--- src/rtl/cbus_rr_arbiter_if.sv ---
// CBus request/response types and the bundled CPU-side/memory-side bus used by cbus_rr_arbiter.
package cbus_pkg;
  typedef struct packed {
    logic        valid;
    logic        we;
    logic [31:0] addr;
    logic [31:0] wdata;
  } cbus_req_t;

  typedef struct packed {
    logic        ready;
    logic        last;
    logic [31:0] rdata;
  } cbus_resp_t;
endpackage

interface cbus_rr_arbiter_if #(
  parameter int NUM_INPUTS = 2
);
  import cbus_pkg::*;

  cbus_req_t  ireqs  [NUM_INPUTS];
  cbus_resp_t iresps [NUM_INPUTS];
  cbus_req_t  oreq;
  cbus_resp_t oresp;

  // slave: the arbiter itself; master: the environment driving requests and memory responses
  modport slave  (input ireqs, input oresp, output iresps, output oreq);
  modport master (output ireqs, output oresp, input iresps, input oreq);
endinterface

--- src/rtl/cbus_rr_arbiter.sv ---
// N-to-1 CBus arbiter (fixed priority or round-robin) with a per-transaction watchdog.
// Optional per-master grant counters are built when CBUS_ARB_PERF_EN is defined.
module cbus_rr_arbiter
  import cbus_pkg::*;
#(
  parameter int NUM_INPUTS  = 2,
  parameter int ROUND_ROBIN = 1,
  parameter int TIMEOUT     = 0,
  parameter int CNT_W       = 32,
  localparam int IDX_W      = (NUM_INPUTS > 1) ? $clog2(NUM_INPUTS) : 1
) (
  input  logic                    clk,
  input  logic                    reset,
  cbus_rr_arbiter_if.slave        bus,
  output logic                    busy,
  output logic [IDX_W-1:0]        grant_idx,
  output logic                    timeout_err
`ifdef CBUS_ARB_PERF_EN
  ,
  output logic [CNT_W-1:0]        perf_grants [NUM_INPUTS]
`endif
);

  localparam int TMR_W = (TIMEOUT > 0) ? $clog2(TIMEOUT + 1) : 1;

  typedef enum logic {
    IDLE,
    BUSY
  } state_t;

  state_t            state;
  state_t            state_next;
  logic [IDX_W-1:0]  grant_next;
  logic [IDX_W-1:0]  rr_ptr;
  logic [IDX_W-1:0]  rr_next;
  logic [IDX_W-1:0]  sel_idx;
  logic              sel_found;
  logic [TMR_W-1:0]  timer;
  logic [TMR_W-1:0]  timer_next;
  logic              terr_next;

  if (NUM_INPUTS < 1 || CNT_W < 1) begin : g_cfg_check
    $error("cbus_rr_arbiter: NUM_INPUTS and CNT_W must be at least 1");
  end

  // Search starts just after the last served master so a busy master cannot starve the others
  always_comb begin : select
    int               cand;
    logic [IDX_W-1:0] cand_idx;
    sel_found = 1'b0;
    sel_idx   = '0;
    cand      = 0;
    cand_idx  = '0;
    for (int k = 0; k < NUM_INPUTS; k++) begin
      if (ROUND_ROBIN != 0) begin
        cand = (int'(rr_ptr) + 1 + k) % NUM_INPUTS;
      end else begin
        cand = k;
      end
      cand_idx = IDX_W'(cand);
      if (!sel_found && bus.ireqs[cand_idx].valid) begin
        sel_found = 1'b1;
        sel_idx   = cand_idx;
      end
    end
  end

  always_comb begin : next_state
    state_next = state;
    grant_next = grant_idx;
    rr_next    = rr_ptr;
    timer_next = timer;
    terr_next  = 1'b0;
    case (state)
      IDLE: begin
        if (sel_found) begin
          state_next = BUSY;
          grant_next = sel_idx;
          timer_next = '0;
        end
      end
      BUSY: begin
        // A last beat wins over a watchdog expiry landing in the same cycle
        if (bus.oresp.last) begin
          state_next = IDLE;
          rr_next    = grant_idx;
        end else if (TIMEOUT > 0) begin
          if (timer == TMR_W'(TIMEOUT - 1)) begin
            state_next = IDLE;
            rr_next    = grant_idx;
            terr_next  = 1'b1;
          end else begin
            timer_next = timer + TMR_W'(1);
          end
        end
      end
      default: state_next = IDLE;
    endcase
  end

  always_comb begin : route
    bus.oreq   = '0;
    bus.iresps = '{default: '0};
    if (state == BUSY) begin
      bus.oreq              = bus.ireqs[grant_idx];
      bus.iresps[grant_idx] = bus.oresp;
    end
  end

  assign busy = (state == BUSY);

  always_ff @(posedge clk) begin : regs
    if (!reset) begin
      state       <= IDLE;
      grant_idx   <= '0;
      rr_ptr      <= IDX_W'(NUM_INPUTS - 1);
      timer       <= '0;
      timeout_err <= 1'b0;
    end else begin
      state       <= state_next;
      grant_idx   <= grant_next;
      rr_ptr      <= rr_next;
      timer       <= timer_next;
      timeout_err <= terr_next;
    end
  end

`ifdef CBUS_ARB_PERF_EN
  // Counters stick at all-ones rather than wrapping
  always_ff @(posedge clk) begin : perf
    if (!reset) begin
      for (int i = 0; i < NUM_INPUTS; i++) begin
        perf_grants[i] <= '0;
      end
    end else if (state == IDLE && sel_found && perf_grants[sel_idx] != '1) begin
      perf_grants[sel_idx] <= perf_grants[sel_idx] + CNT_W'(1);
    end
  end
`endif

endmodule

--- src/flat_wrapper.sv ---
// flat-port wrapper written by rule: the top's interface ports become plain ports
module cbus_rr_arbiter_flat import cbus_pkg::*;
#(
  parameter int NUM_INPUTS  = 2,
  parameter int ROUND_ROBIN = 1,
  parameter int TIMEOUT     = 0,
  parameter int CNT_W       = 32,
  localparam int IDX_W      = (NUM_INPUTS > 1) ? $clog2(NUM_INPUTS) : 1
)
  (clk, reset, busy, grant_idx, timeout_err, bus_ireqs, bus_oresp, bus_iresps, bus_oreq);
  cbus_rr_arbiter_if #(.NUM_INPUTS(NUM_INPUTS)) bus_i ();
  input  logic clk;
  input  logic reset;
  output logic busy;
  output logic [IDX_W-1:0] grant_idx;
  output logic timeout_err;
  input wire logic [$bits(bus_i.ireqs)-1:0] bus_ireqs;
  input wire logic [$bits(bus_i.oresp)-1:0] bus_oresp;
  output wire logic [$bits(bus_i.iresps)-1:0] bus_iresps;
  output wire logic [$bits(bus_i.oreq)-1:0] bus_oreq;
  assign bus_i.ireqs = {>>{bus_ireqs}};
  assign bus_i.oresp = bus_oresp;
  assign bus_iresps = {>>{bus_i.iresps}};
  assign bus_oreq = bus_i.oreq;
  cbus_rr_arbiter #(.NUM_INPUTS(NUM_INPUTS), .ROUND_ROBIN(ROUND_ROBIN), .TIMEOUT(TIMEOUT), .CNT_W(CNT_W)) u_core (.clk(clk), .reset(reset), .bus(bus_i), .busy(busy), .grant_idx(grant_idx), .timeout_err(timeout_err));
endmodule
--- config.mk ---
export PLATFORM = ihp-sg13g2
export DESIGN_NAME = cbus_rr_arbiter_flat
export DESIGN_NICKNAME = d
export VERILOG_FILES = /design/src/rtl/cbus_rr_arbiter_if.sv /design/src/rtl/cbus_rr_arbiter.sv /design/src/flat_wrapper.sv
export SDC_FILE = /design/constraint.sdc
export NUM_CORES = 1
export LEC_CHECK = 0
export ABC_AREA = 1
export CORE_MARGIN = 20
export CORE_UTILIZATION = 42
export CTS_BUF_LIST = sg13g2_buf_8
export DETAILED_ROUTE_END_ITERATION = 8
export DONT_BUFFER_PORTS = 1
export HOLD_SLACK_MARGIN = 0.03
export PLACE_DENSITY = 0.65
export REMOVE_ABC_BUFFERS = 1
export SLEW_MARGIN = 20
export SYNTH_ARGS = -nofsm -noshare
export SYNTH_HDL_FRONTEND = slang
export SYNTH_SLANG_ARGS = --single-unit
--- constraint.sdc ---
create_clock -name clk -period 0.9 [get_ports clk]
set_input_delay 0.135 -clock clk [delete_from_list [all_inputs] [get_ports clk]]
set_output_delay 0.135 -clock clk [all_outputs]
set_load 0.03 [all_outputs]
==> flow_metrics.env, run 1 <==
export IMPL_firstError="[ERROR DPL-0038] Utilization greater than 100%, impossible to legalize"
export IMPL_initial_core_util_pct=45.10
export IMPL_clock_path_buffers=2
export IMPL_synth_cell_types=19
export IMPL_io_buffers=0
export IMPL_fp_dieH_um=133
export IMPL_yosysSeqAreaShare_pct=4.046
export IMPL_synth_mux_area_share_pct=0
export IMPL_synthCells=359
export IMPL_hold_buffers=0
export IMPL_place_inst=554
export IMPL_dp_slack_ns=-0.3021
export IMPL_haltStage="4_1_cts"
export IMPL_yosys_area_top_type="a21oi_1"
export IMPL_synth_comb_area_leader="buffers and inverters"
export IMPL_synth_xor_xnor_area_share_pct=0
export IMPL_yosys_area_share_simple_pct=25.32
export IMPL_synth_avg_cell_area_um2=10.12
export IMPL_gp_congestion=0.6937
export IMPL_synthFlopType="dfrbpq_1"
export IMPL_core_rowCount=23
export IMPL_ctsResizeCount=211
export IMPL_cts_buffers=3
export IMPL_ios=305
export IMPL_ys_warn_count=1
export IMPL_ys_seq_elements=3
export IMPL_synth_top_cell_area_share_pct=16.73
export IMPL_status="aborted with a tool error"
export IMPL_synth_compound_area_share_pct=33.22
export IMPL_cts_root_buf="buf_8"
export IMPL_cts_htree_levels=1
export IMPL_fp_dieW_um=133
export IMPL_cts_setup_buffers=15
export IMPL_synth_area_top_cells="a21oi_1 17%, o21ai_1 16%, inv_1 15%, nor3_2 13%, buf_8 12%"
export IMPL_synth_area_um2=3632
export IMPL_clock_sinks=3
export IMPL_dpl_instance_area_um2=6535
export IMPL_dp_hpwl_mm=17.23
[synth_stat cells, types with 3 or more instances]
| master | instances |
|---|---|
| inv_1 | 101 |
| buf_8 | 18 |
| buf_2 | 10 |
| nor3_1 | 37 |
| nand2_1 | 6 |
| o21ai_1 | 66 |
| nor3_2 | 29 |
| nor2b_1 | 4 |
| buf_16 | 4 |
| nor2_1 | 3 |
| buf_4 | 5 |
| dfrbpq_1 | 3 |
| a21oi_1 | 67 |
[kinds of logic after synthesis]
| logic type | count (synthesis) |
|---|---|
| flip-flops | 3 |
| AND/OR/NAND/NOR | 80 |
| buffers and inverters | 141 |
| other | 2 |
| AO/OA/AOI/OAI | 133 |
[stage by stage]
stage / util [%] / TNS [ns]
2_1_floorplan: - / -270.11
3_3_place_gp: 80.96 / -0.1459
3_5_place_dp: 81.14 / -4.780
==> run 2, diff against run 1 <==
Settings changed: CORE_UTILIZATION 42 to 27, CTS_BUF_LIST sg13g2_buf_8 to not set, HOLD_SLACK_MARGIN 0.03 to not set, PLACE_DENSITY 0.65 to not set, PLACE_DENSITY_LB_ADDON set to 0.15.
==> run 2 against run 1 <==
The flow now finishes, with violations (negative setup slack). Area after synthesis stayed put. Synthesized cell count did not move.
==> flow_metrics.env, run 2 <==
export IMPL_status="finished, violations left"
export IMPL_violations="negative setup slack"
export IMPL_synth_area_top_cells="a21oi_1 17%, o21ai_1 16%, inv_1 15%, nor3_2 13%, buf_8 12%"
export IMPL_synth_xor_xnor_area_share_pct=0
export IMPL_required_ns=0.76
export IMPL_gp_congestion=0.6372
export IMPL_io_buffers=0
export IMPL_cp_top_family="buffers and inverters"
export IMPL_hold_worst_slack_ns=0.06634
export IMPL_clk_pin_slew_ns=0.03
export IMPL_synth_most_common_cell="inv_1"
export IMPL_final_common_cell="buf_8"
export IMPL_ys_seq_elements=3
export IMPL_clock_path_buffers=2
export IMPL_synth_compound_area_share_pct=33.22
export IMPL_core_um2=12680
export IMPL_clock_sinks=3
export IMPL_drive_gt1_share_pct=61.82
export IMPL_ir_drop_v=0.003765
export IMPL_yosys_area_top_type="a21oi_1"
export IMPL_antennaDiodeCount=0
export IMPL_routedWlPerCell_um=33.89
export IMPL_final_area_um2=9067
export IMPL_cp_num_buf_inv=4
export IMPL_yosysSeqAreaShare_pct=4.046
export IMPL_cp_data_arrival_time_ns=0.93
export IMPL_synthCells=359
export IMPL_place_inst=533
export IMPL_path_class="register to primary output"
export IMPL_cpMaxStageDelayCell="dfrbpq_2"
export IMPL_fp_dieH_um=156.0
export IMPL_synth_mux_area_share_pct=0
export IMPL_min_period_ns=1.063
export IMPL_min_path_type="input port to register"
export IMPL_drc=0
export IMPL_p_total_uw=2763
export IMPL_grt_overflow_total=0
export IMPL_power_density_nw_per_um2=304.7
export IMPL_hold_viol=0
export IMPL_maxSlewViolCount=0
export IMPL_ios=305
export IMPL_firstDrtPassIters=4
export IMPL_synth_cell_types=19
export IMPL_synthFlopType="dfrbpq_1"
export IMPL_mostFrequentLayoutCells="159 x buf_8, 101 x inv_1, 66 x o21ai_1"
export IMPL_synth_area_um2=3632
export IMPL_fp_dieW_um=156.0
export IMPL_critPathCaptureType="primary output"
export IMPL_core_rowCount=29
export IMPL_taps=0
export IMPL_initial_core_util_pct=28.65
export IMPL_start_kind="register"
export IMPL_clk_latency_ns=0.15
export IMPL_vias=3137
export IMPL_skew_ns=0.002329
export IMPL_wl_metal2_mm=11.05
export IMPL_cts_root_buf="buf_4"
export IMPL_synth_top_cell_area_share_pct=16.73
export IMPL_cts_buffers=3
export IMPL_antenna_found_initial=0
export IMPL_wl_metal3_mm=8.082
export IMPL_synth_comb_area_leader="buffers and inverters"
export IMPL_viasPerCell=5.494
export IMPL_grt_usage_pct=9.670
export IMPL_cp_max_fo=7
export IMPL_drt_iter0_markers=123
export IMPL_die_area_um2=24330
export IMPL_slew_headroom_pct=93.78
export IMPL_fin_nets=740
export IMPL_cts_tree="built"
export IMPL_grt_pass1_wl_mm=25.74
export IMPL_dp_hpwl_mm=14.75
export IMPL_synth_avg_cell_area_um2=10.12
export IMPL_dp_slack_ns=-0.08207
export IMPL_wl_mm=19.35
export IMPL_crit_chain="buf_8 > buf_16 > buf_16 > o21ai_1 > a21oi_2 > buf_8"
export IMPL_maxCapViolations=0
export IMPL_ant_nets=0
export IMPL_power_leakage_uw=0.3938
export IMPL_ys_warn_count=1
export IMPL_yosys_area_share_simple_pct=25.32
export IMPL_setup_violations=137
export IMPL_setup_slack_ns=-0.1635
export IMPL_drv_fanout=0
export IMPL_layout_cells_non_filler=571
export IMPL_rsz0062_at_grt="yes"
export IMPL_timing_final_crit_share_pct=118.2
export IMPL_crit_path_max_incr_delay_ns=0.21
export IMPL_worst_pin_slew_ns=0.1560
export IMPL_cts_htree_levels=1
export IMPL_dpl_instance_area_um2=6510
export IMPL_grt_max_degree=9
export IMPL_synth_common_cells="101 x inv_1, 67 x a21oi_1, 66 x o21ai_1"
export IMPL_grt_pass1_vias=3146
export IMPL_area_delta_synth_final_pct=149.6
export IMPL_wl_metal4_um=226
export IMPL_fmax_mhz=940.3
==> run 2: cell families (layout without fill, tap and decap cells) <==
kind of cell / Yosys count / after routing
AOI/OAI and AO/OA: 133 / 133
buffers and inverters: 141 / 351
DFF: 3 / 3
other: 2 / 4
and+or+nand+nor: 80 / 80
==> run 2: final timing paths <==
check,startpoint,end,slack [ns],depth (start not counted)
max,u_core.grant_idx,bus_oreq[31],-0.16,6
min,reset,u_core.rr_ptr,0.07,1
max reg2reg,u_core.busy,u_core.grant_idx,-0.05,9
min reg2reg,u_core.rr_ptr,u_core.rr_ptr,0.32,2
==> run 2: report_power, final <==
group          internal [uW]  switching [uW]  total (uW)
registers                189            6.25         195
logic                   1330            1070        2400
clock network            124            46.5         171
==> run 2: what timing repair did <==
action	in CTS	in global routing
pin swaps	69	44
hold endpoints to repair	0	0
hold buffers	0	0
endpoints found under the setup margin	136	136
gates resized for setup	202	61
cloned	0	0
setup buffers	16	19
==> run 2: per-layer routing <==
| layer | part of all wire [%] | track usage, % | vias up |
|---|---|---|---|
| Metal1 | - | - | 1576 |
| Metal2 | 57 | 25.84 | 1496 |
| Metal3 | 42 | 14.25 | 65 |
| Metal4 | 1.2 | 0 | 0 |
| Metal5 | 0 | 0 | - |
==> run 2: area by class of cell <==
type	count	area, um2
clock buffer	3	43.55
tie	4	29.03
inverter	103	600.6
timing repair buffer	244	5538
multi-input combinational	213	2700
sequential	3	150.6
fill	538	3614
clock inverter	1	5.443
==> run 2: stage by stage <==
step	utilization [%]	setup TNS (ns)
floorplan	-	-270.11
global placement	51.34	-0.4540
CTS	65.55	-13.54
finish	71.50	-13.64
global route	71.50	-19.65
detailed placement	51.34	-1.864
No activity file was read; power rests on OpenSTA's default activity.
==> run 3, diff against run 2 <==
--- a/config.mk
+++ b/config.mk
@@ -8,2 +8,3 @@
 export ABC_AREA = 1
+export ABC_CLOCK_PERIOD_IN_PS = 900
 export CORE_MARGIN = 20
==> constraint.sdc (replaced) <==
create_clock -name clk -period 0.9 [get_ports clk]
set_input_delay 0.045 -clock clk [delete_from_list [all_inputs] [get_ports clk]]
set_output_delay 0.045 -clock clk [all_outputs]
set_load 0.03 [all_outputs]
==> run 3 against run 2 <==
The run still ends with negative setup slack unresolved. Die area unchanged. Sequential share of layout area about the same. Sequential power barely moved.
==> flow_metrics.env, run 3 (synthesis gave the netlist of run 2 again) <==
export IMPL_status="finished, violations left"
export IMPL_violations="negative setup slack"
export IMPL_setup_slack_ns=-0.08361
export IMPL_mostFrequentLayoutCells="154 x buf_8, 101 x inv_1, 66 x o21ai_1, 66 x nor3_2, 64 x a21oi_2"
export IMPL_maxCapViolations=0
export IMPL_cp_data_arrival_time_ns=0.94
export IMPL_final_area_um2=9275
export IMPL_core_um2=12680
export IMPL_maxSlewViolCount=0
export IMPL_drc=0
export IMPL_timing_final_crit_share_pct=109.3
export IMPL_cts_buffers=3
export IMPL_vias=3089
export IMPL_dpl_instance_area_um2=6390
export IMPL_drive_gt1_share_pct=63.55
export IMPL_grt_pass1_wl_mm=24.83
export IMPL_clock_path_buffers=2
export IMPL_area_delta_synth_final_pct=155.3
export IMPL_gp_congestion=0.6496
export IMPL_p_total_uw=2813
export IMPL_grt_usage_pct=9.365
export IMPL_cp_max_fo=8
export IMPL_fp_dieH_um=156.0
export IMPL_antenna_found_initial=0
export IMPL_slew_headroom_pct=94.14
export IMPL_worst_pin_slew_ns=0.1470
export IMPL_ir_drop_v=0.007837
export IMPL_clk_pin_slew_ns=0.03
export IMPL_initial_core_util_pct=28.65
export IMPL_fin_util_pct=73.14
export IMPL_fillCellCount=528
export IMPL_finalSetupTns_ns=-2.816
export IMPL_crit_chain="buf_16 > buf_16 > buf_8 > o21ai_1 > a21oi_2 > buf_8"
export IMPL_crit_path_max_incr_delay_ns=0.21
export IMPL_antennaDiodeCount=0
export IMPL_hold_worst_slack_ns=0.05456
export IMPL_grt_overflow_total=0
export IMPL_power_leakage_uw=0.3862
export IMPL_ios=305
export IMPL_viasPerCell=5.546
export IMPL_min_path_type="input port to register"
export IMPL_wl_mm=19.56
export IMPL_core_rowCount=29
export IMPL_dp_hpwl_mm=14.81
export IMPL_grt_max_degree=9
export IMPL_power_density_nw_per_um2=303.3
export IMPL_drt_iter0_markers=138
export IMPL_firstDrtPassIters=4
export IMPL_required_ns=0.85
export IMPL_path_class="register to primary output"
export IMPL_cts_tree="built"
export IMPL_final_common_cell="buf_8"
export IMPL_clock_sinks=3
export IMPL_die_area_um2=24330
export IMPL_cts_root_buf="buf_4"
export IMPL_min_period_ns=0.9836
export IMPL_fp_dieW_um=156.0
export IMPL_start_kind="register"
export IMPL_routedWlPerCell_um=35.11
export IMPL_fmax_mhz=1017
export IMPL_cpMaxStageDelayCell="dfrbpq_2"
export IMPL_grt_pass1_vias=3037
export IMPL_setup_violations=94
export IMPL_drv_fanout=0
export IMPL_clk_latency_ns=0.15
export IMPL_ant_nets=0
export IMPL_hold_viol=0
export IMPL_taps=0
export IMPL_fin_nets=726
export IMPL_rsz0062_at_grt="yes"
export IMPL_cts_htree_levels=1
export IMPL_critPathCaptureType="primary output"
export IMPL_io_buffers=0
export IMPL_skew_ns=0.001315
run 3: cell count changes in the layout (fill, tap and decap cells not counted), sizes merged:
cell,change
buf,-15
dlygate4sd3,+1
run 3: layer usage:
metal   track usage [%]  vias to the layer above  wire length, um
Metal5                0                        -                0
Metal4                0                        0              268
Metal3            13.96                       50             8162
Metal2            24.81                     1491            11130
Metal1                -                     1548                -
run 3: repair_timing:
| action | 4_1_cts | 5_1_grt |
|---|---|---|
| gates resized for setup | 215 | 82 |
| hold buffers | 1 | 0 |
| pin swaps | 74 | 53 |
| setup endpoints to repair | 128 | 129 |
| endpoints found under the hold margin | 3 | 0 |
| setup buffers | 12 | 10 |
run 3: where the power goes:
part / internal (uW) / total (uW) / switching (uW)
sequential: 189 / 195 / 6.33
clock: 124 / 172 / 47.8
combinational: 1360 / 2450 / 1090
total: 1670 / 2810 / 1140
run 3: worst paths after layout:
kind               startpoint  cells past startpoint               end  slack, ns
max          u_core.grant_idx                      6      bus_oreq[56]      -0.08
min             bus_ireqs[65]                      2       u_core.busy       0.05
max reg2reg       u_core.busy                      7  u_core.grant_idx       0.08
min reg2reg     u_core.rr_ptr                      2     u_core.rr_ptr       0.33
run 3: stage by stage:
step / worst slack, ns / cells
3_5_place_dp: -0.04071 / 530
5_1_grt: -0.1205 / 557
2_1_floorplan: -2.359 / 323
4_1_cts: -0.04862 / 547
3_3_place_gp: 0.05096 / 529
6_report: -0.08361 / 557
run 3: final cells by class:
cell class                      instances  area, um2  share of cell area (%)
Multi-Input combinational cell        213       2751                   29.66
Clock buffer                            3      43.55                  0.4695
Sequential cell                         3      150.6                   1.624
Tie cell                                4      29.03                  0.3130
Timing Repair Buffer                  230       5688                   61.33
Clock inverter                          1      5.443                 0.05869
Inverter                              103      607.8                   6.553
run 3: critical path, delay by kind of cell, from the launching register on:
kind                   cells  cell delay [ns]
buffers and inverters      4             0.36
AOI/OAI and AO/OA          2             0.21
DFF                        1             0.21
==> run 4, diff against run 3 <==
Settings changed: ABC_CLOCK_PERIOD_IN_PS 900 to 1100, CORE_MARGIN 20 to 22.
Clock period 0.9 ns to 1.1 ns, I/O delays scaled along.
==> run 4 against run 3 <==
The flow now finishes without violations. Clock power fell by 17%. Sequential power fell by 17%. Sequential share of layout area rose by 0.84 points. Cell area fell by 34%. Largest cell class unchanged.
==> flow_metrics.env, run 4 (synthesis gave the netlist of run 2 again) <==
export IMPL_status="finished clean"
export IMPL_metal2_usage_pct=16.95
export IMPL_antennaDiodeCount=0
export IMPL_dpl_instance_area_um2=5958
export IMPL_cp_num_buf_inv=4
export IMPL_clk_pin_slew_ns=0.03
export IMPL_final_common_cell="inv_1"
export IMPL_power_leakage_uw=0.5045
export IMPL_required_ns=1.04
export IMPL_core_um2=13120
export IMPL_grt_overflow_total=0
export IMPL_drc=0
export IMPL_wl_metal4_um=61
export IMPL_grt_max_degree=9
export IMPL_crit_top_cell="buf_2"
export IMPL_clock_sinks=3
export IMPL_metal4_usage_pct=0
export IMPL_slew_headroom_pct=90.20
export IMPL_place_inst=540
export IMPL_final_area_um2=6107
export IMPL_ir_drop_v=0.003857
export IMPL_ios=305
export IMPL_grt_pass1_wl_mm=23.08
export IMPL_hold_viol=0
export IMPL_min_period_ns=1.054
export IMPL_min_path_type="input port to register"
export IMPL_use_metal3_pct=16.11
export IMPL_rr_worst_depth=4
export IMPL_start_kind="register"
export IMPL_clock_path_buffers=2
export IMPL_viasPerCell=5.060
export IMPL_cts_tree="built"
export IMPL_maxCapViolations=0
export IMPL_grt_usage_pct=8.272
export IMPL_crit_chain="buf_4 > buf_2 > buf_2 > o21ai_1 > a21oi_1 > buf_8"
export IMPL_drt_iter0_markers=124
export IMPL_core_rowCount=30
export IMPL_dp_hpwl_mm=15.25
export IMPL_mostFrequentLayoutCells="102 x inv_1, 82 x buf_8, 66 x o21ai_1"
export IMPL_crit_path_max_incr_delay_ns=0.22
export IMPL_area_delta_synth_final_pct=68.13
export IMPL_critPathCaptureType="primary output"
export IMPL_cpMaxStageDelayCell="dfrbpq_2"
export IMPL_skew_ns=0.002964
export IMPL_fp_dieH_um=160.0
export IMPL_ant_nets=0
export IMPL_io_buffers=0
export IMPL_firstDrtPassIters=4
export IMPL_drive_gt1_share_pct=36.81
export IMPL_rsz0062_at_grt="yes"
export IMPL_cp_max_fo=8
export IMPL_gp_congestion=0.6686
export IMPL_drv_fanout=0
export IMPL_fmax_mhz=948.9
export IMPL_setup_slack_ns=0.04618
export IMPL_antenna_found_initial=0
export IMPL_cp_top_family="buffers and inverters"
export IMPL_cts_htree_levels=1
export IMPL_routedWlPerCell_um=30.19
export IMPL_cts_buffers=3
export IMPL_power_density_nw_per_um2=260.2
export IMPL_wl_mm=16.49
export IMPL_taps=0
export IMPL_crit_cells=6
export IMPL_maxSlewViolCount=0
export IMPL_layout_cells_non_filler=546
export IMPL_cts_root_buf="buf_4"
export IMPL_setup_violations=0
export IMPL_cp_data_arrival_time_ns=1.00
export IMPL_wl_metal2_mm=7.470
export IMPL_fin_nets=715
export IMPL_wl_metal3_mm=8.947
export IMPL_die_area_um2=25600
export IMPL_clk_latency_ns=0.16
export IMPL_vias=2763
export IMPL_worst_pin_slew_ns=0.2457
export IMPL_grt_pass1_vias=2905
export IMPL_finalSetupTns_ns=0
export IMPL_fp_dieW_um=160.0
export IMPL_fin_util_pct=46.56
export IMPL_busiest_layer="Metal2"
export IMPL_timing_final_crit_share_pct=95.80
export IMPL_path_class="register to primary output"
export IMPL_dp_slack_ns=0.09140
export IMPL_hold_depth=2
export IMPL_initial_core_util_pct=27.69
==> run 4: worst reg2reg max path, stage by stage (launching register included) <==
cell      delay [ns]
dfrbpq_2        0.22
buf_4           0.13
buf_1           0.15
nand2_1         0.11
nand3_1         0.05
==> run 4: timing repair <==
item                                    4_1_cts  5_1_grt
hold endpoints to repair                      3        0
hold buffers                                  1        0
gates resized for setup                       5       18
endpoints found under the setup margin       50       52
setup buffers                                 0        1
pin swaps                                     0        0
==> run 4: area by class of cell <==
cell class                 count  area, um2
fill                         836       7011
timing repair buffer         219       3139
multi-input combinational    213       2172
inverter                     103      567.9
sequential                     3      150.6
clock buffer                   3      43.55
tie                            4      29.03
clock inverter                 1      5.443
==> run 4: through the flow <==
step / hold slack (ns) / power [uW]
after floorplan: 0.1397 / 745.8
after global placement: 0.1455 / 1417
after detailed placement: 0.1464 / 1427
after CTS: 0.08631 / 1581
after global routing: 0.09804 / 1684
final: 0.08327 / 1589
==> run 4: path summary, 6_finish.rpt <==
check                                      start       endpoint  slack (ns)
worst max-delay path            u_core.grant_idx    bus_oreq[9]        0.05
worst min-delay path               bus_ireqs[65]    u_core.busy        0.08
worst max register to register  u_core.grant_idx  u_core.rr_ptr        0.33
worst min register to register     u_core.rr_ptr  u_core.rr_ptr        0.33
==> run 4: per-layer routing <==
layer	up-vias	part of all wire (%)
Metal1	1511	-
Metal5	-	0.036
Metal4	2	0.37
Metal2	1230	45
Metal3	20	54
==> run 4: power by group <==
group | internal [uW] | switching (uW) | total (uW)
Clock | 102 | 39.7 | 142
Combinational | 590 | 695 | 1290
Sequential | 155 | 7.29 | 162
Total | 847 | 742 | 1590
